`src/rtl/axi_rd_burst_engine_if.sv`:
```
// AXI read-channel bundle for the burst engine.
// Carries the AR (address) and R (data) channels between a read master
// (the engine) and a read slave (interconnect or memory model).
//   master modport: drives AR payload/arvalid and rready; observes arready and R payload.
//   slave  modport: the mirror image, for whatever answers the reads.
interface axi_rd_burst_engine_if #(
  parameter int ADDR_WIDTH = 32,
  parameter int DATA_WIDTH = 64
);
  logic [3:0]            axi_arid;
  logic [ADDR_WIDTH-1:0] axi_araddr;
  logic [7:0]            axi_arlen;
  logic [2:0]            axi_arsize;
  logic [1:0]            axi_arburst;
  logic                  axi_arvalid;
  logic                  axi_arready;

  logic [3:0]            axi_rid;
  logic [DATA_WIDTH-1:0] axi_rdata;
  logic [1:0]            axi_rresp;
  logic                  axi_rlast;
  logic                  axi_rvalid;
  logic                  axi_rready;

  modport master (
    output axi_arid, axi_araddr, axi_arlen, axi_arsize, axi_arburst, axi_arvalid,
    input  axi_arready,
    input  axi_rid, axi_rdata, axi_rresp, axi_rlast, axi_rvalid,
    output axi_rready
  );

  modport slave (
    input  axi_arid, axi_araddr, axi_arlen, axi_arsize, axi_arburst, axi_arvalid,
    output axi_arready,
    output axi_rid, axi_rdata, axi_rresp, axi_rlast, axi_rvalid,
    input  axi_rready
  );
endinterface

```
`src/rtl/axi_rd_burst_engine.sv`:
```
// AXI read burst engine.
// Turns a transfer request of req_len beats into a sequence of INCR read
// bursts of at most 256 beats each, one outstanding at a time, and streams
// every returned beat straight into a downstream FIFO.
// Ports:
//   clock, rst_n          single clock, asynchronous active-low reset
//   enable                0 blocks acceptance of new requests
//   fsync, base_addr      frame start: reload the address pointer from base_addr
//   burst_req, tail_req   transfer requests, held by the caller until resp
//   req_len               transfer length in beats, sampled on acceptance
//   resp, done            one-cycle acceptance / completion pulses
//   axi                   AR and R channels (master side)
//   fifo_full, fifo_wr_en, fifo_wdata   downstream FIFO write port
//   err                   sticky protocol/response error flag
module axi_rd_burst_engine #(
  parameter int ADDR_WIDTH = 32,
  parameter int DATA_WIDTH = 64,
  parameter int LSIZE      = 9,
  parameter int AXI_ID     = 0
) (
  input  logic                  clock,
  input  logic                  rst_n,
  input  logic                  enable,
  input  logic                  fsync,
  input  logic [ADDR_WIDTH-1:0] base_addr,
  input  logic                  burst_req,
  input  logic                  tail_req,
  input  logic [LSIZE-1:0]      req_len,
  output logic                  resp,
  output logic                  done,
  axi_rd_burst_engine_if.master axi,
  input  logic                  fifo_full,
  output logic                  fifo_wr_en,
  output logic [DATA_WIDTH-1:0] fifo_wdata,
  output logic                  err
);

  // Remaining-length arithmetic needs at least 9 bits to hold the value 256.
  localparam int CW     = (LSIZE > 9) ? LSIZE : 9;
  localparam int BSHIFT = $clog2(DATA_WIDTH / 8);

  typedef enum logic [2:0] {IDLE, ADDR, DATA, NEXT, FIN} state_t;

  state_t                state_q, state_d;
  logic [ADDR_WIDTH-1:0] addrPtr_q, addrPtr_d;
  logic [LSIZE-1:0]      remaining_q, remaining_d;
  logic [8:0]            beatCnt_q, beatCnt_d;
  logic                  resp_q, resp_d;
  logic                  err_q, err_d;
  logic                  fsyncPend_q, fsyncPend_d;
  logic                  idleHold_q, idleHold_d;

  logic [CW-1:0]         remExt;
  logic [8:0]            curSize;
  logic                  accept;
  logic                  beat;
  logic                  lastBeat;
  logic                  unusedRid;

  // Beat count of the current sub-burst: stays fixed through ADDR and DATA
  // because remaining only drops once the whole sub-burst has been received.
  assign remExt   = CW'(remaining_q);
  assign curSize  = (remExt >= CW'(256)) ? 9'd256 : remExt[8:0];

  // idleHold_q blocks the first IDLE cycle after FIN so a request still held
  // by the caller is not accepted twice. burst_req and tail_req start the same
  // transfer, so the burst_req-first priority has no visible effect here.
  assign accept   = (state_q == IDLE) && !idleHold_q && enable && (burst_req || tail_req);
  assign beat     = (state_q == DATA) && axi.axi_rvalid && !fifo_full;
  assign lastBeat = (beatCnt_q == curSize - 9'd1);

  // Read IDs are never checked: only one burst is ever outstanding.
  assign unusedRid = &{1'b0, axi.axi_rid};

  // State register.
  always_ff @(posedge clock or negedge rst_n) begin
    if (!rst_n) begin
      state_q <= IDLE;
    end else begin
      state_q <= state_d;
    end
  end

  // Datapath registers.
  always_ff @(posedge clock or negedge rst_n) begin
    if (!rst_n) begin
      addrPtr_q   <= '0;
      remaining_q <= '0;
      beatCnt_q   <= '0;
      resp_q      <= 1'b0;
      err_q       <= 1'b0;
      fsyncPend_q <= 1'b0;
      idleHold_q  <= 1'b0;
    end else begin
      addrPtr_q   <= addrPtr_d;
      remaining_q <= remaining_d;
      beatCnt_q   <= beatCnt_d;
      resp_q      <= resp_d;
      err_q       <= err_d;
      fsyncPend_q <= fsyncPend_d;
      idleHold_q  <= idleHold_d;
    end
  end

  // Next-state logic. A zero-length request goes through NEXT so that done
  // lands one cycle after resp without touching the AXI bus.
  always_comb begin
    state_d = state_q;
    case (state_q)
      IDLE: if (accept) state_d = (req_len == '0) ? NEXT : ADDR;
      ADDR: if (axi.axi_arready) state_d = DATA;
      DATA: if (beat && lastBeat) state_d = NEXT;
      NEXT: state_d = (remaining_q != '0) ? ADDR : FIN;
      FIN:  state_d = IDLE;
      default: state_d = IDLE;
    endcase
  end

  // Datapath next values. An fsync seen while busy is parked in fsyncPend
  // and applied in the first IDLE cycle, which is always a no-accept cycle,
  // so the reload is in place before the next request starts.
  always_comb begin
    addrPtr_d   = addrPtr_q;
    remaining_d = remaining_q;
    beatCnt_d   = beatCnt_q;
    resp_d      = accept;
    err_d       = err_q;
    fsyncPend_d = fsyncPend_q;
    idleHold_d  = (state_q == FIN);

    if (state_q == IDLE) begin
      if (fsync || fsyncPend_q) begin
        addrPtr_d = base_addr;
      end
      fsyncPend_d = 1'b0;
    end else if (fsync) begin
      fsyncPend_d = 1'b1;
    end

    if (accept) begin
      remaining_d = req_len;
      beatCnt_d   = '0;
    end

    if ((state_q == ADDR) && axi.axi_arready) begin
      addrPtr_d = addrPtr_q + (ADDR_WIDTH'(curSize) << BSHIFT);
    end

    if (beat) begin
      if ((axi.axi_rresp != 2'b00) || (axi.axi_rlast != lastBeat)) begin
        err_d = 1'b1;
      end
      if (lastBeat) begin
        beatCnt_d   = '0;
        remaining_d = remaining_q - LSIZE'(curSize);
      end else begin
        beatCnt_d = beatCnt_q + 9'd1;
      end
    end
  end

  // Outputs. R data passes straight through to the FIFO in the beat cycle.
  always_comb begin
    axi.axi_arid    = 4'(AXI_ID);
    axi.axi_araddr  = addrPtr_q;
    axi.axi_arlen   = 8'(curSize - 9'd1);
    axi.axi_arsize  = 3'(BSHIFT);
    axi.axi_arburst = 2'b01;
    axi.axi_arvalid = (state_q == ADDR);
    axi.axi_rready  = (state_q == DATA) && !fifo_full;
    fifo_wr_en      = beat;
    fifo_wdata      = axi.axi_rdata;
    resp            = resp_q;
    done            = (state_q == FIN);
    err             = err_q;
  end

endmodule
```
`src/flat_wrapper.sv`:
```
// flat-port wrapper written by rule: the top's interface ports become plain ports
module axi_rd_burst_engine_flat 
#(
  parameter int ADDR_WIDTH = 32,
  parameter int DATA_WIDTH = 64,
  parameter int LSIZE      = 9,
  parameter int AXI_ID     = 0
)
  (clock, rst_n, enable, fsync, base_addr, burst_req, tail_req, req_len, resp, done, fifo_full, fifo_wr_en, fifo_wdata, err, axi_axi_arid, axi_axi_araddr, axi_axi_arlen, axi_axi_arsize, axi_axi_arburst, axi_axi_arvalid, axi_axi_arready, axi_axi_rid, axi_axi_rdata, axi_axi_rresp, axi_axi_rlast, axi_axi_rvalid, axi_axi_rready);
  axi_rd_burst_engine_if #(.ADDR_WIDTH(ADDR_WIDTH), .DATA_WIDTH(DATA_WIDTH)) axi_i ();
  input  logic clock;
  input  logic rst_n;
  input  logic enable;
  input  logic fsync;
  input  logic [ADDR_WIDTH-1:0] base_addr;
  input  logic burst_req;
  input  logic tail_req;
  input  logic [LSIZE-1:0] req_len;
  output logic resp;
  output logic done;
  input  logic fifo_full;
  output logic fifo_wr_en;
  output logic [DATA_WIDTH-1:0] fifo_wdata;
  output logic err;
  output wire logic [$bits(axi_i.axi_arid)-1:0] axi_axi_arid;
  output wire logic [$bits(axi_i.axi_araddr)-1:0] axi_axi_araddr;
  output wire logic [$bits(axi_i.axi_arlen)-1:0] axi_axi_arlen;
  output wire logic [$bits(axi_i.axi_arsize)-1:0] axi_axi_arsize;
  output wire logic [$bits(axi_i.axi_arburst)-1:0] axi_axi_arburst;
  output wire logic [$bits(axi_i.axi_arvalid)-1:0] axi_axi_arvalid;
  input wire logic [$bits(axi_i.axi_arready)-1:0] axi_axi_arready;
  input wire logic [$bits(axi_i.axi_rid)-1:0] axi_axi_rid;
  input wire logic [$bits(axi_i.axi_rdata)-1:0] axi_axi_rdata;
  input wire logic [$bits(axi_i.axi_rresp)-1:0] axi_axi_rresp;
  input wire logic [$bits(axi_i.axi_rlast)-1:0] axi_axi_rlast;
  input wire logic [$bits(axi_i.axi_rvalid)-1:0] axi_axi_rvalid;
  output wire logic [$bits(axi_i.axi_rready)-1:0] axi_axi_rready;
  assign axi_axi_arid = axi_i.axi_arid;
  assign axi_axi_araddr = axi_i.axi_araddr;
  assign axi_axi_arlen = axi_i.axi_arlen;
  assign axi_axi_arsize = axi_i.axi_arsize;
  assign axi_axi_arburst = axi_i.axi_arburst;
  assign axi_axi_arvalid = axi_i.axi_arvalid;
  assign axi_i.axi_arready = axi_axi_arready;
  assign axi_i.axi_rid = axi_axi_rid;
  assign axi_i.axi_rdata = axi_axi_rdata;
  assign axi_i.axi_rresp = axi_axi_rresp;
  assign axi_i.axi_rlast = axi_axi_rlast;
  assign axi_i.axi_rvalid = axi_axi_rvalid;
  assign axi_axi_rready = axi_i.axi_rready;
  axi_rd_burst_engine #(.ADDR_WIDTH(ADDR_WIDTH), .DATA_WIDTH(DATA_WIDTH), .LSIZE(LSIZE), .AXI_ID(AXI_ID)) u_core (.clock(clock), .rst_n(rst_n), .enable(enable), .fsync(fsync), .base_addr(base_addr), .burst_req(burst_req), .tail_req(tail_req), .req_len(req_len), .resp(resp), .done(done), .axi(axi_i), .fifo_full(fifo_full), .fifo_wr_en(fifo_wr_en), .fifo_wdata(fifo_wdata), .err(err));
endmodule
```
`config.mk`:
```
export PLATFORM = ihp-sg13g2
export DESIGN_NAME = axi_rd_burst_engine_flat
export DESIGN_NICKNAME = d
export VERILOG_FILES = /design/src/rtl/axi_rd_burst_engine_if.sv /design/src/rtl/axi_rd_burst_engine.sv /design/src/flat_wrapper.sv
export SDC_FILE = /design/constraint.sdc
export NUM_CORES = 1
export LEC_CHECK = 0
export BUFFER_PORTS_ARGS = -buffer_cell sg13g2_buf_2
export CORE_ASPECT_RATIO = 0.7
export CORE_UTILIZATION = 35
export CTS_CLUSTER_DIAMETER = 40
export DETAILED_ROUTE_END_ITERATION = 10
export GPL_ROUTABILITY_DRIVEN = 0
export GPL_TIMING_DRIVEN = 1
export SYNTH_ARGS = -nofsm -noshare
export SYNTH_HDL_FRONTEND = slang
export SYNTH_SLANG_ARGS = --single-unit
export TNS_END_PERCENT = 50
```
`constraint.sdc`:
```
create_clock -name clock -period 2.4 [get_ports clock]
set_clock_uncertainty 0.15 [all_clocks]
set_input_delay 0.48 -clock clock [delete_from_list [all_inputs] [get_ports clock]]
set_output_delay 0.48 -clock clock [all_outputs]
set_load 0.05 [all_outputs]
```
`ihp-sg13g2_excerpts/config.mk`:
```
# From ihp-sg13g2/config.mk (excerpt)
# The design's config.mk overrides what is set with ?=.
export DONT_USE_CELLS += \
sg13g2_lgcp_1 \
sg13g2_sighold \
sg13g2_slgcp_1 \
sg13g2_dfrbp_2
export IO_PLACER_V ?= Metal2
export IO_PLACER_H ?= Metal3
export MIN_ROUTING_LAYER    ?= Metal2
export MAX_ROUTING_LAYER    ?= Metal5
```
`ihp-sg13g2_excerpts/tech.lef`:
```
# From ihp-sg13g2/lef/sg13g2_tech.lef (excerpt)
LAYER Metal2
  TYPE ROUTING ;
  DIRECTION VERTICAL ;
  PITCH 0.48 ;
  WIDTH 0.20 ;
END Metal2
LAYER Metal3
  TYPE ROUTING ;
  DIRECTION HORIZONTAL ;
  PITCH 0.42 ;
  WIDTH 0.20 ;
END Metal3
LAYER Metal4
  TYPE ROUTING ;
  DIRECTION VERTICAL ;
  PITCH 0.48 ;
  WIDTH 0.20 ;
END Metal4
LAYER Metal5
  TYPE ROUTING ;
  DIRECTION HORIZONTAL ;
  PITCH 0.42 ;
  WIDTH 0.20 ;
END Metal5
# From ihp-sg13g2/lef/sg13g2_stdcell.lef (excerpt)
SITE CoreSite
  CLASS CORE ;
  SIZE 0.48 BY 3.78 ;
END CoreSite
```
`ihp-sg13g2_excerpts/setRC.tcl`:
```
# From ihp-sg13g2/setRC.tcl (excerpt)
# Resistance in kohm and capacitance in pF, per um of wire. Final timing uses extracted values instead.
set_layer_rc -layer Metal2 -resistance 2.53519E-03 -capacitance 1.69121E-04
set_layer_rc -layer Metal3 -resistance 1.54329E-03 -capacitance 1.82832E-04
set_layer_rc -layer Metal4 -resistance 6.31424E-04 -capacitance 1.66454E-04
set_layer_rc -layer Metal5 -resistance 6.84051E-04 -capacitance 8.57431E-05
set_wire_rc -signal -resistance 2.07259E-03 -capacitance 1.73072E-04
set_wire_rc -clock -resistance 2.48603E-03 -capacitance 1.44812E-04
```
`ihp-sg13g2_excerpts/cells.lib`:
```
/* Excerpt of the cell library that the flow read, with its values unchanged. Cells: for some kinds
   of gate, the type with the most total area after synthesis of run 1. It also covers part of the
   worst setup path after synthesis of run 1. Some of that path's arcs have their delay table, in
   full. Further tables are examples, with their first few index points only. Everything else is
   left out. */
/* ihp-sg13g2/lib/sg13g2_stdcell_typ_1p20V_25C.lib */
library (sg13g2_stdcell_typ_1p20V_25C) {
  delay_model : table_lookup;
  capacitive_load_unit (1,pf);
  leakage_power_unit : "1pW";
  time_unit : "1ns";
  voltage_unit : "1V";
  nom_temperature : 25;
  nom_voltage : 1.2;
  operating_conditions (sg13g2_stdcell_typ_1p20V_25C) {
    process : 1;
    temperature : 25;
    voltage : 1.2;
  }
  lu_table_template (TIMING_DELAY_7x7ds1) {
    variable_1 : input_net_transition;
    variable_2 : total_output_net_capacitance;
  }
  power_lut_template (passive_POWER_7x1ds1) {
    variable_1 : input_transition_time;
  }
  cell (sg13g2_buf_1) {
    area : 7.2576;
    cell_leakage_power : 110.317;
    pin (X) {
      direction : "output";
      function : "A";
    }
    pin (A) {
      direction : "input";
      capacitance : 0.00226339;
      rise_capacitance : 0.00229273;
      fall_capacitance : 0.00223405;
    }
  }
  cell (sg13g2_dfrbpq_1) {
    area : 48.9888;
    cell_leakage_power : 510.516;
    pin (Q) {
      direction : "output";
      function : "IQ";
    }
    pin (CLK) {
      direction : "input";
      capacitance : 0.00276968;
      rise_capacitance : 0.00296935;
      fall_capacitance : 0.00253673;
      internal_power () {
        rise_power (passive_POWER_7x1ds1) {
          index_1 ("0.0186, 0.0966, 0.174");
          values ( \
            "0.0110468, 0.0106605, 0.0106869" \
          );
        }
      }
    }
    pin (D) {
      direction : "input";
      capacitance : 0.00141962;
      rise_capacitance : 0.00140953;
      fall_capacitance : 0.00142972;
    }
    pin (RESET_B) {
      direction : "input";
      capacitance : 0.00508666;
      rise_capacitance : 0.00509659;
      fall_capacitance : 0.00507838;
    }
    ff (IQ,IQN) {
      clear : "RESET_B'";
      clocked_on : "CLK";
      next_state : "D";
    }
  }
  cell (sg13g2_inv_2) {
    area : 7.2576;
    pin (Y) {
      direction : "output";
      function : "!(A)";
      timing () {
        related_pin : "A";
        timing_sense : negative_unate;
        timing_type : combinational;
        cell_rise (TIMING_DELAY_7x7ds1) {
          index_1 ("0.0186, 0.0966, 0.174, 0.3294, 0.6408, 1.263, 2.5074");
          index_2 ("0.001, 0.0468, 0.078, 0.1296, 0.216, 0.36, 0.6");
          values ( \
            "0.0178818, 0.0843021, 0.127549, 0.198992, 0.318416, 0.517816, 0.849262", \
            "0.0336635, 0.126716, 0.171697, 0.243441, 0.362913, 0.562381, 0.893961", \
            "0.0413265, 0.160105, 0.210484, 0.285225, 0.40538, 0.604393, 0.936297", \
            "0.0504743, 0.212087, 0.275556, 0.362528, 0.490817, 0.692684, 1.02415", \
            "0.0607632, 0.287058, 0.372857, 0.486796, 0.641531, 0.862875, 1.20346", \
            "0.0707555, 0.383972, 0.507, 0.661913, 0.86813, 1.14253, 1.5285", \
            "0.0768273, 0.504002, 0.678295, 0.903117, 1.18919, 1.56176, 2.05379" \
          );
        }
      }
    }
    pin (A) {
      direction : "input";
      capacitance : 0.00567488;
      rise_capacitance : 0.0057764;
      fall_capacitance : 0.00557335;
    }
  }
  cell (sg13g2_nand2_1) {
    area : 7.2576;
    pin (Y) {
      direction : "output";
      function : "!(A*B)";
      timing () {
        related_pin : "B";
        timing_sense : negative_unate;
        timing_type : combinational;
        cell_fall (TIMING_DELAY_7x7ds1) {
          index_1 ("0.0186, 0.0966, 0.174, 0.3294, 0.6408, 1.263, 2.5074");
          index_2 ("0.001, 0.0234, 0.039, 0.0648, 0.108, 0.18, 0.3");
          values ( \
            "0.0350609, 0.128175, 0.191859, 0.297118, 0.473446, 0.766725, 1.25585", \
            "0.0596944, 0.16506, 0.229528, 0.335047, 0.5114, 0.805367, 1.2942", \
            "0.0739712, 0.196359, 0.264002, 0.370969, 0.547623, 0.84148, 1.33094", \
            "0.0923331, 0.247586, 0.323694, 0.43819, 0.618674, 0.913244, 1.40263", \
            "0.116725, 0.327295, 0.421046, 0.55329, 0.750662, 1.05624, 1.54838", \
            "0.151386, 0.445147, 0.56843, 0.735453, 0.970356, 1.31214, 1.83084", \
            "0.202186, 0.606791, 0.781096, 1.00635, 1.30755, 1.72415, 2.31785" \
          );
        }
      }
    }
    pin (A) {
      direction : "input";
      capacitance : 0.00288593;
      rise_capacitance : 0.00292764;
      fall_capacitance : 0.00284422;
    }
    pin (B) {
      direction : "input";
      capacitance : 0.00297812;
      rise_capacitance : 0.00309603;
      fall_capacitance : 0.0028602;
    }
  }
  cell (sg13g2_nand3_1) {
    area : 9.072;
    cell_leakage_power : 87.1848;
    pin (Y) {
      direction : "output";
      function : "!(A*B*C)";
    }
    pin (A) {
      direction : "input";
      capacitance : 0.00287977;
      rise_capacitance : 0.00291574;
      fall_capacitance : 0.0028438;
    }
    pin (B) {
      direction : "input";
      capacitance : 0.00300949;
      rise_capacitance : 0.00311491;
      fall_capacitance : 0.00290407;
    }
    pin (C) {
      direction : "input";
      capacitance : 0.00297917;
      rise_capacitance : 0.00310025;
      fall_capacitance : 0.00285809;
    }
  }
  cell (sg13g2_o21ai_1) {
    area : 9.072;
    cell_leakage_power : 126.64;
    pin (Y) {
      direction : "output";
      function : "!((A1+A2)*B1)";
    }
    pin (A1) {
      direction : "input";
      capacitance : 0.00337155;
      rise_capacitance : 0.00346418;
      fall_capacitance : 0.00327892;
    }
    pin (A2) {
      direction : "input";
      capacitance : 0.0033406;
      rise_capacitance : 0.00352754;
      fall_capacitance : 0.00315366;
    }
    pin (B1) {
      direction : "input";
      capacitance : 0.00320963;
      rise_capacitance : 0.00329962;
      fall_capacitance : 0.00311964;
    }
  }
}
```
* Word level (Yosys, flattened, before mapping)
Cells that the tools add are included.
** Word-level totals
- Output and inout port bits :: 119
- Logic and storage cells :: 64
- Register bits after elaboration :: 57
- Input port bits :: 121
** Operators by class
- Magnitude comparators :: 1
- Mux-type cells :: 18
- Reductions and logical operators :: 24
- Add/sub/neg operators :: 4
- Equal/unequal tests :: 9
** Operators by type and width (number)
- 2-to-1 mux 32 bit :: 3
- 2-to-1 mux 9 bit :: 7
- adder 32 x 12 -> 32 bit :: 1
- 2-to-1 mux 3 bit :: 4
- case mux 3 bit (4 select lines) :: 1
- nonzero test 2 bit :: 5
- adder 9 x 1 -> 9 bit, second input constant :: 1
- == test 9 bit :: 1
- >= comparator 9 bit, second input constant :: 1
- logical NOT 9 bit :: 1
- nonzero test 9 bit :: 1
- subtractor 9 x 1 -> 9 bit, second input constant :: 1
- subtractor 9 bit :: 1
- logical AND 1 bit :: 8
- == test 3 x 2 -> 1 bit, second input constant :: 2
- inequality test 2 x 1 -> 1 bit, second input constant :: 2
- AND reduction 2 bit :: 2
- == test 3 x 1 -> 1 bit, second input constant :: 1
- == test 3 bit, second input constant :: 1
- logical NOT 3 bit :: 1
- logical OR 1 bit :: 3
- AND reduction 3 bit :: 1
- logical NOT 1 bit :: 2
- 2-to-1 mux 1 bit :: 2
- 3 further kinds :: 3

* Logic depth before layout (Yosys ltp)
Gate-level depths: netlist of run 1.
- Depth in word-level cells :: 7
- Mapped depth :: 11

* Worst setup path after synthesis of run 1
No wires, ideal clock.
- Path kind :: input to register
- From :: input port fifo_full
- To :: register u_core.beatCnt_q[8]
- Stages :: 8
- Data arrival time :: 2.222 ns
- Setup time :: 0.119 ns
- Setup slack :: -0.091 ns
- Buffers on the path :: 0
- Path through :: nor4_1 nand2_1 inv_2 nor2_1 nor3_1 nand2_1 xor2_1 nor2_2
** On the way
- Word-level cells in the longest chain between the ends :: 3
- Elaborated cells between the ends (all ways) :: 4
- Classes of those cells :: mux: 1; reduce/logical: 3
** Ends and longest elaborated chain
- from (decl) :: RTL line flat_wrapper.sv:21 : input logic fifo_full;
- logical NOT 1 bit * :: RTL line axi_rd_burst_engine.sv:69 : assign beat = (state_q == DATA) && axi.axi_rvalid && !fifo_full;
- logical AND 1 bit * :: RTL line axi_rd_burst_engine.sv:69
- via fifo_wr_en :: RTL line flat_wrapper.sv:22 : output logic fifo_wr_en;
- 2-to-1 mux 9 bit / nonzero test 2 bit (equally long branches)
- to (signal assigned) :: RTL line axi_rd_burst_engine.sv:97 : beatCnt_q <= beatCnt_d;
- to (decl) :: RTL line axi_rd_burst_engine.sv:47 : logic [8:0] beatCnt_q, beatCnt_d;
The timed path passes the listed nets; every way through them passes the cells marked *.
A chain may end at the register's enable or synchronous reset.

* Worst setup path in the final report of run 1
- From :: register u_core.remaining_q[3] (netlist: u_core.remExt[3])
- To :: register u_core.remaining_q[0] (netlist: u_core.remExt[0])
** On the way
- Word-level cells in the longest chain between the ends :: 6
- Elaborated cells between the ends (all ways) :: 7
- Classes of those cells :: add/sub: 2; order compare: 1; eq/ne: 1; mux: 3
** Ends and longest elaborated chain
- from (decl) :: RTL line axi_rd_burst_engine.sv:46 : logic [LSIZE-1:0] remaining_q, remaining_d;
- from (signal assigned) :: RTL line axi_rd_burst_engine.sv:96 : remaining_q <= remaining_d;
- >= comparator 9 bit :: RTL line axi_rd_burst_engine.sv:63 : assign curSize = (remExt >= CW'(256)) ? 9'd256 : remExt[8:0];
- 2-to-1 mux 9 bit * :: RTL line axi_rd_burst_engine.sv:63
- subtractor 9 x 1 -> 9 bit :: RTL line axi_rd_burst_engine.sv:70 : assign lastBeat = (beatCnt_q == curSize - 9'd1);
- == test 9 bit :: RTL line axi_rd_burst_engine.sv:70
- 2-to-1 mux 9 bit * :: RTL line axi_rd_burst_engine.sv:153 : if (lastBeat) begin
- 2-to-1 mux 9 bit * :: RTL line axi_rd_burst_engine.sv:149 : if (beat) begin
Every way passes the cells marked *; elsewhere a longest branch is shown, timed or not.

* Cells and area after synthesis of run 1, for the excerpt's cell types
** Instances and area
- dfrbpq_1 :: number 57, total area 2792.4 µm²
- buf_1 :: number 96, total area 696.7 µm²
- o21ai_1 :: number 42, total area 381.0 µm²
- nand3_1 :: number 41, total area 372.0 µm²
- nand2_1 :: number 48, total area 348.4 µm²
- inv_2 :: number 1, total area 7.3 µm²
- types not in the excerpt (32) :: number 287, total area 3038.3 µm²
- all cells :: number 572, total area 7636.0 µm²

* Cell delays on the worst setup path before layout of run 1
No wires, ideal clock.
** Launch
- Path kind :: input to register
- Arrival at the input port :: 0.4800 ns
** Arc by arc
- nor4_1 :: arc D -> Y, transitions fall -> rise, input transition 0.0000 ns, fanout 2, load 0.0531 pF, cell delay 0.6832 ns
- nand2_1 :: arc B -> Y, transitions rise -> fall, input transition 0.9185 ns, fanout 5, load 0.0204 pF, cell delay 0.3473 ns
- inv_2 :: arc A -> Y, transitions fall -> rise, input transition 0.2503 ns, fanout 6, load 0.0649 pF, cell delay 0.2185 ns
- nor2_1 :: arc A -> Y, transitions rise -> fall, input transition 0.1782 ns, fanout 2, load 0.0058 pF, cell delay 0.0871 ns
- nor3_1 :: arc A -> Y, transitions fall -> rise, input transition 0.0581 ns, fanout 2, load 0.0082 pF, cell delay 0.1540 ns
- nand2_1 :: arc B -> Y, transitions rise -> fall, input transition 0.1449 ns, fanout 1, load 0.0050 pF, cell delay 0.0896 ns
- xor2_1 :: arc B -> X, transitions fall -> fall, input transition 0.0553 ns, fanout 1, load 0.0058 pF, cell delay 0.1090 ns
- nor2_2 :: arc A -> Y, transitions fall -> rise, input transition 0.0603 ns, fanout 1, load 0.0014 pF, cell delay 0.0532 ns
** End of the path
- Data arrival time :: 2.2219 ns
- Required time :: 2.1310 ns
- Setup slack :: -0.0909 ns

==> metrics.txt, run 1 <==
run status complete, but fails checks; failing checks fanout limit; fin nets 754; kind of critical path reg -> reg; DRT iter0 DRCs 199; die area 0.0335 mm^2; CTS tree done; setup violators final 0; Area Overhead vs Synth 14.7%; Pwr Density 334 mW/mm^2; DIE WIDTH 212 um; first-pass GRT wire length 28.0 mm; fmax 463 MHz; DR vias 4032; Tot GR Track Use 7.28%; CTS clk-pin slew, worst paths 0.03 ns; area of the multi-input gates 0.00370 mm^2; ANT cells 0; most numerous cell in the Yosys netlist buf_1; Max-Cap Viols 0; Die Y 159 um; # IOs 240; fraction of layout cells with a size suffix above 1 21.5%; FF-to-FF Start u_core.remExt[3]; final core utilization 41.1%; Post-CTS Hold Buffers 0; final hold vios 0; reg-to-reg setup timing slack 0.24 ns; Synth Area per Inst 13.4 um^2; overall power 2.92 mW; Startpoint Class register; Metal4 Wirelength 496 um; CP endpoint kind register; core box area 0.0213 mm^2; initial antenna violation count 0; Unique masters post-synth 38; Num CTS Buffers 17; unrepaired setup endpoints after global routing no; ANT nets after route 0; Starting Density 35.8%; hold_sp u_core.axi.axi_araddr[0]; pin count of the biggest net entering global routing 17; tap cells 0; DRC 0; top-area cell type share of the netlist area 36.6%; Root Buffer buf_8; Max Slew Vio Count 0; worst hold path class reg -> reg; CP Max Fanout 7; hold slack 0.145 ns; Final HPWL DP 14.7 mm; fin crit period 2.16 ns; postcts setup bufs 0; crit path DAT 2.17 ns; top post-synthesis cells by area dfrbpq_1 (37%), buf_1 (9.1%), o21ai_1 (5.0%); peak supply drop 0.00625 V; FF+latch count, synth 57; wire length per cell 28.4 um; port bufs 98; Post-CTS Resized 0; sequential cell area fraction in the yosys report 36.6%; mapped cell area 0.00764 mm^2; Crit. Startpoint u_core.remExt[3]; crit share post-route 90.0%; Post-Syn Instances 572; setup TNS 0 ns; WL Metal3 8.27 mm; Clock Latency Late Sink 0.29 ns; GR Overflow Total 0; H-tree levels 4; num rows 32; clock sink total 57; Routed WL 18.1 mm; Filler cells 1351; Clock Tree Buf Depth 2; drt pass-1 iters 4; Synth area leader dfrbpq_1; vias in the first global route 4045; Synth top cells by count buf_1 (96), dfrbpq_1 (57), nand2_1 (48); Slew headroom 82.1%; FF+latch area 0.00279 mm^2; yosys synthesis warning count 1; ys flop type dfrbpq_1; Worst-Margin Slew 0.448 ns; Required @ worst endpoint 2.41 ns; max-fanout violation count 1; Leakage Power 831 nW; DR vias/cell 6.32; wire length on Metal2 9.37 mm
[stage by stage]
step	cells	setup WS [ns]	area, um^2
2_1_floorplan	579	0.331	7700
6_report	638	0.241	8760
3_3_place_gp	614	0.305	7970
4_1_cts	638	0.251	8760
3_5_place_dp	614	0.265	7970
5_1_grt	638	0.140	8760
[metal layers]
layer / up-vias / share of wire [%] / global-route usage [%]
Metal1: 2050 / - / -
Metal2: 1876 / 52 / 18.0
Metal3: 106 / 46 / 11.6
Metal4: 0 / 2.7 / 0.196
Metal5: - / 0 / 0
[flip-flops by register name, summed over array words and instances, names as in the netlist]
name and cells:
u_core.beatCnt_q 9, u_core.state_q 3, u_core.resp 1, u_core.idleHold_q 1, u_core.fsyncPend_q 1, u_core.remExt 9, u_core.axi.axi_araddr 32, u_core.err 1
[logic make-up (layout without fill, tap and decap cells)]
kind of cell           after synthesis  count (layout)  share of synthesized area, %
AO/OA/AOI/OAI                      110             110                          14.7
XOR/XNOR                            22              22                          4.18
buffers and inverters              142             201                          15.0
flip-flops                          57              57                          36.6
multiplexers                         3               3                         0.713
other                                2               9                         0.190
AND/OR/NAND/NOR                    236             236                          28.6
[power by group]
part	total, mW	internal (mW)	switching [mW]
Clock	1.39	1.00	0.390
Sequential	1.36	1.32	0.0345
Combinational	0.169	0.0759	0.0930
[cells in the final DEF (no fill, tap or decap), types with 7 or more instances in the layout]
| master | count |
|---|---|
| inv_1 | 33 |
| xor2_1 | 12 |
| buf_16 | 16 |
| nor3_1 | 12 |
| buf_1 | 51 |
| and2_1 | 11 |
| nand2_1 | 48 |
| and3_1 | 8 |
| dfrbpq_1 | 57 |
| a21oi_1 | 28 |
| a22oi_1 | 22 |
| xnor2_1 | 10 |
| o21ai_1 | 42 |
| nand3_1 | 41 |
| nand4_1 | 8 |
| nor2_1 | 37 |
| nor4_1 | 10 |
| nand2b_1 | 17 |
| a221oi_1 | 10 |
| buf_2 | 99 |
| nor2_2 | 9 |
| nor2b_1 | 7 |
[cell type report]
type	count	share of cell area, %
multi-input combinational	371	42.2
sequential	57	31.9
clock buffer	17	8.56
timing repair buffer	150	14.5
clock inverter	7	0.435
tie	9	0.746
inverter	27	1.70
[final timing paths]
check                                       endpoint  cells after the start
max                                 u_core.remExt[0]                      8
min                         u_core.axi.axi_araddr[0]                      2
max reg2reg                         u_core.remExt[0]                      8
min reg2reg                 u_core.axi.axi_araddr[0]                      2
max in group asynchronous                u_core.resp                      3
min in group asynchronous  u_core.axi.axi_araddr[27]                      1
[worst max-delay path: stages, from the launching register on]
cell and delay, ns:
dfrbpq_1 0.24, or4_1 0.34, nor3_2 0.14, mux2_1 0.22, xnor2_1 0.11, or4_2 0.23
nor4_2 0.33, buf_1 0.19, a22oi_1 0.08
(Power assumes the default switching activity.)
==> run 2: changes to the inputs <==
--- a/config.mk
+++ b/config.mk
@@ -6,12 +6,15 @@
 export NUM_CORES = 1
 export LEC_CHECK = 0
 export BUFFER_PORTS_ARGS = -buffer_cell sg13g2_buf_2
+export CELL_PAD_IN_SITES_DETAIL_PLACEMENT = 1
+export CELL_PAD_IN_SITES_GLOBAL_PLACEMENT = 1
 export CORE_ASPECT_RATIO = 0.7
 export CORE_UTILIZATION = 35
 export CTS_CLUSTER_DIAMETER = 40
 export DETAILED_ROUTE_END_ITERATION = 10
 export GPL_ROUTABILITY_DRIVEN = 0
 export GPL_TIMING_DRIVEN = 1
+export PLACE_DENSITY_LB_ADDON = 0.1
 export SYNTH_ARGS = -nofsm -noshare
 export SYNTH_HDL_FRONTEND = slang
 export SYNTH_SLANG_ARGS = --single-unit
==> metrics.txt, run 2 (synthesized netlist as in run 1, its figures left out) <==
setup violators final 0; final core utilization 41.3%; worst-path cell chain or4_1 > nor3_2 > mux2_1 > xnor2_1 > or4_2 > nor4_2 > buf_2 > a22oi_1; max-fanout violation count 1; Post-CTS Hold Buffers 0; Starting Density 35.8%; most frequent cells in the layout buf_2 (99), buf_1 (58), dfrbpq_1 (57); fmax 496 MHz; die area 0.0335 mm^2; failing checks fanout limit; Worst-Margin Slew 0.409 ns; Root Buffer buf_8; CTS tree done; vias in the first global route 4473; port bufs 98; highest-delay cell along the critical path nor4_2; DIE WIDTH 212 um; ANT nets after route 0; postcts setup bufs 0; GR Overflow Total 0; Clock Tree Buf Depth 2; Max-Cap Viols 0; Filler cells 1541; Die Y 159 um; Startpoint Class register; Routed WL 20.2 mm; fin cells 645; num rows 32; CP Max Fanout 6; peak supply drop 0.00501 V; initial antenna violation count 0; Area Overhead vs Synth 15.3%; Clock Latency Late Sink 0.30 ns; fin nets 761; drt pass-1 iters 4; wire length per cell 31.3 um; Pwr Density 334 mW/mm^2; H-tree levels 4; DR vias/cell 6.24; ANT cells 0; Required @ worst endpoint 2.41 ns; DRC 0; Leakage Power 773 nW; run status complete, but fails checks; worst hold path class reg -> reg; Tot GR Track Use 8.16%; first-pass GRT wire length 31.0 mm; Slew headroom 83.7%; Final HPWL DP 16.4 mm; crit path DAT 2.02 ns; kind of critical path reg -> reg; fraction of layout cells with a size suffix above 1 21.2%; Num CTS Buffers 17; core box area 0.0213 mm^2; DR vias 4025; CP top delay family simple AND/OR/NAND/NOR gates; most common cell after layout, fill and taps aside buf_2; unrepaired setup endpoints after global routing no; Final WS setup 0.383 ns; pin count of the biggest net entering global routing 17; hold slack 0.151 ns; crit share post-route 84.1%; max incr delay on CP 0.35 ns; CTS clk-pin slew, worst paths 0.03 ns; Crit path buffers/inverters 1; number of flip-flops in the largest register 32; dpl ws 0.386 ns; tap cells 0; clock sink total 57; setup TNS 0 ns; fin crit period 2.02 ns; DRT iter0 DRCs 204; Post-CTS Resized 0; # IOs 240; CP endpoint kind register; Max Slew Vio Count 0; final hold vios 0; placed insts 621
run 2: cell types whose count changed in the layout (fill, tap and decap cells not counted):
cell   delta
buf_1     +7
run 2: metal layers:
metal | wire (um) | GRT usage, % | part of all wire (%) | vias to the layer above
Metal2 | 10100 | 18.4 | 50 | 1929
Metal1 | - | - | - | 2058
Metal3 | 9910 | 14.4 | 49 | 38
Metal5 | 0 | 0 | 0 | -
Metal4 | 223 | 0.222 | 1.1 | 0
run 2: area by class of cell:
class                      count  area [um^2]  area share (%)
clock buffer                  17          749            8.51
clock inverter                 7         38.1           0.433
inverter                      27          149            1.69
multi-input combinational    371         3700            42.0
sequential                    57         2790            31.7
tie                            9         65.3           0.742
timing repair buffer         157         1320            15.0
run 2: power by group:
group          switching, mW  total, mW  internal [mW]
sequential            0.0363       1.36           1.32
clock                  0.400       1.41           1.00
combinational         0.0970      0.173         0.0760
total                  0.534       2.94           2.40
run 2: worst min-delay path, cell delays in order, from the launching register on:
cell and delay (ns):
dfrbpq_1 0.17, inv_1 0.03, o21ai_1 0.06
run 2: through the flow:
step                      power (mW)  cell area, um^2
final                           2.94             8810
after global routing            3.03             8810
after CTS                       2.96             8810
after detailed placement        1.55             8020
after global placement          1.54             8020
after floorplan                 1.58             7700
run 2: worst paths after layout:
kind                                                from                       end  slack [ns]  depth (start not counted)
worst min register to register  u_core.axi.axi_araddr[0]  u_core.axi.axi_araddr[0]        0.15                          2
worst max-delay path                    u_core.remExt[3]          u_core.remExt[4]        0.38                          8
worst max register to register          u_core.remExt[3]          u_core.remExt[4]        0.38                          8
max in group asynchronous                          rst_n         u_core.state_q[0]        1.28                          3
min in group asynchronous                          rst_n  u_core.axi.axi_araddr[8]        0.29                          1
worst min-delay path            u_core.axi.axi_araddr[0]  u_core.axi.axi_araddr[0]        0.15                          2
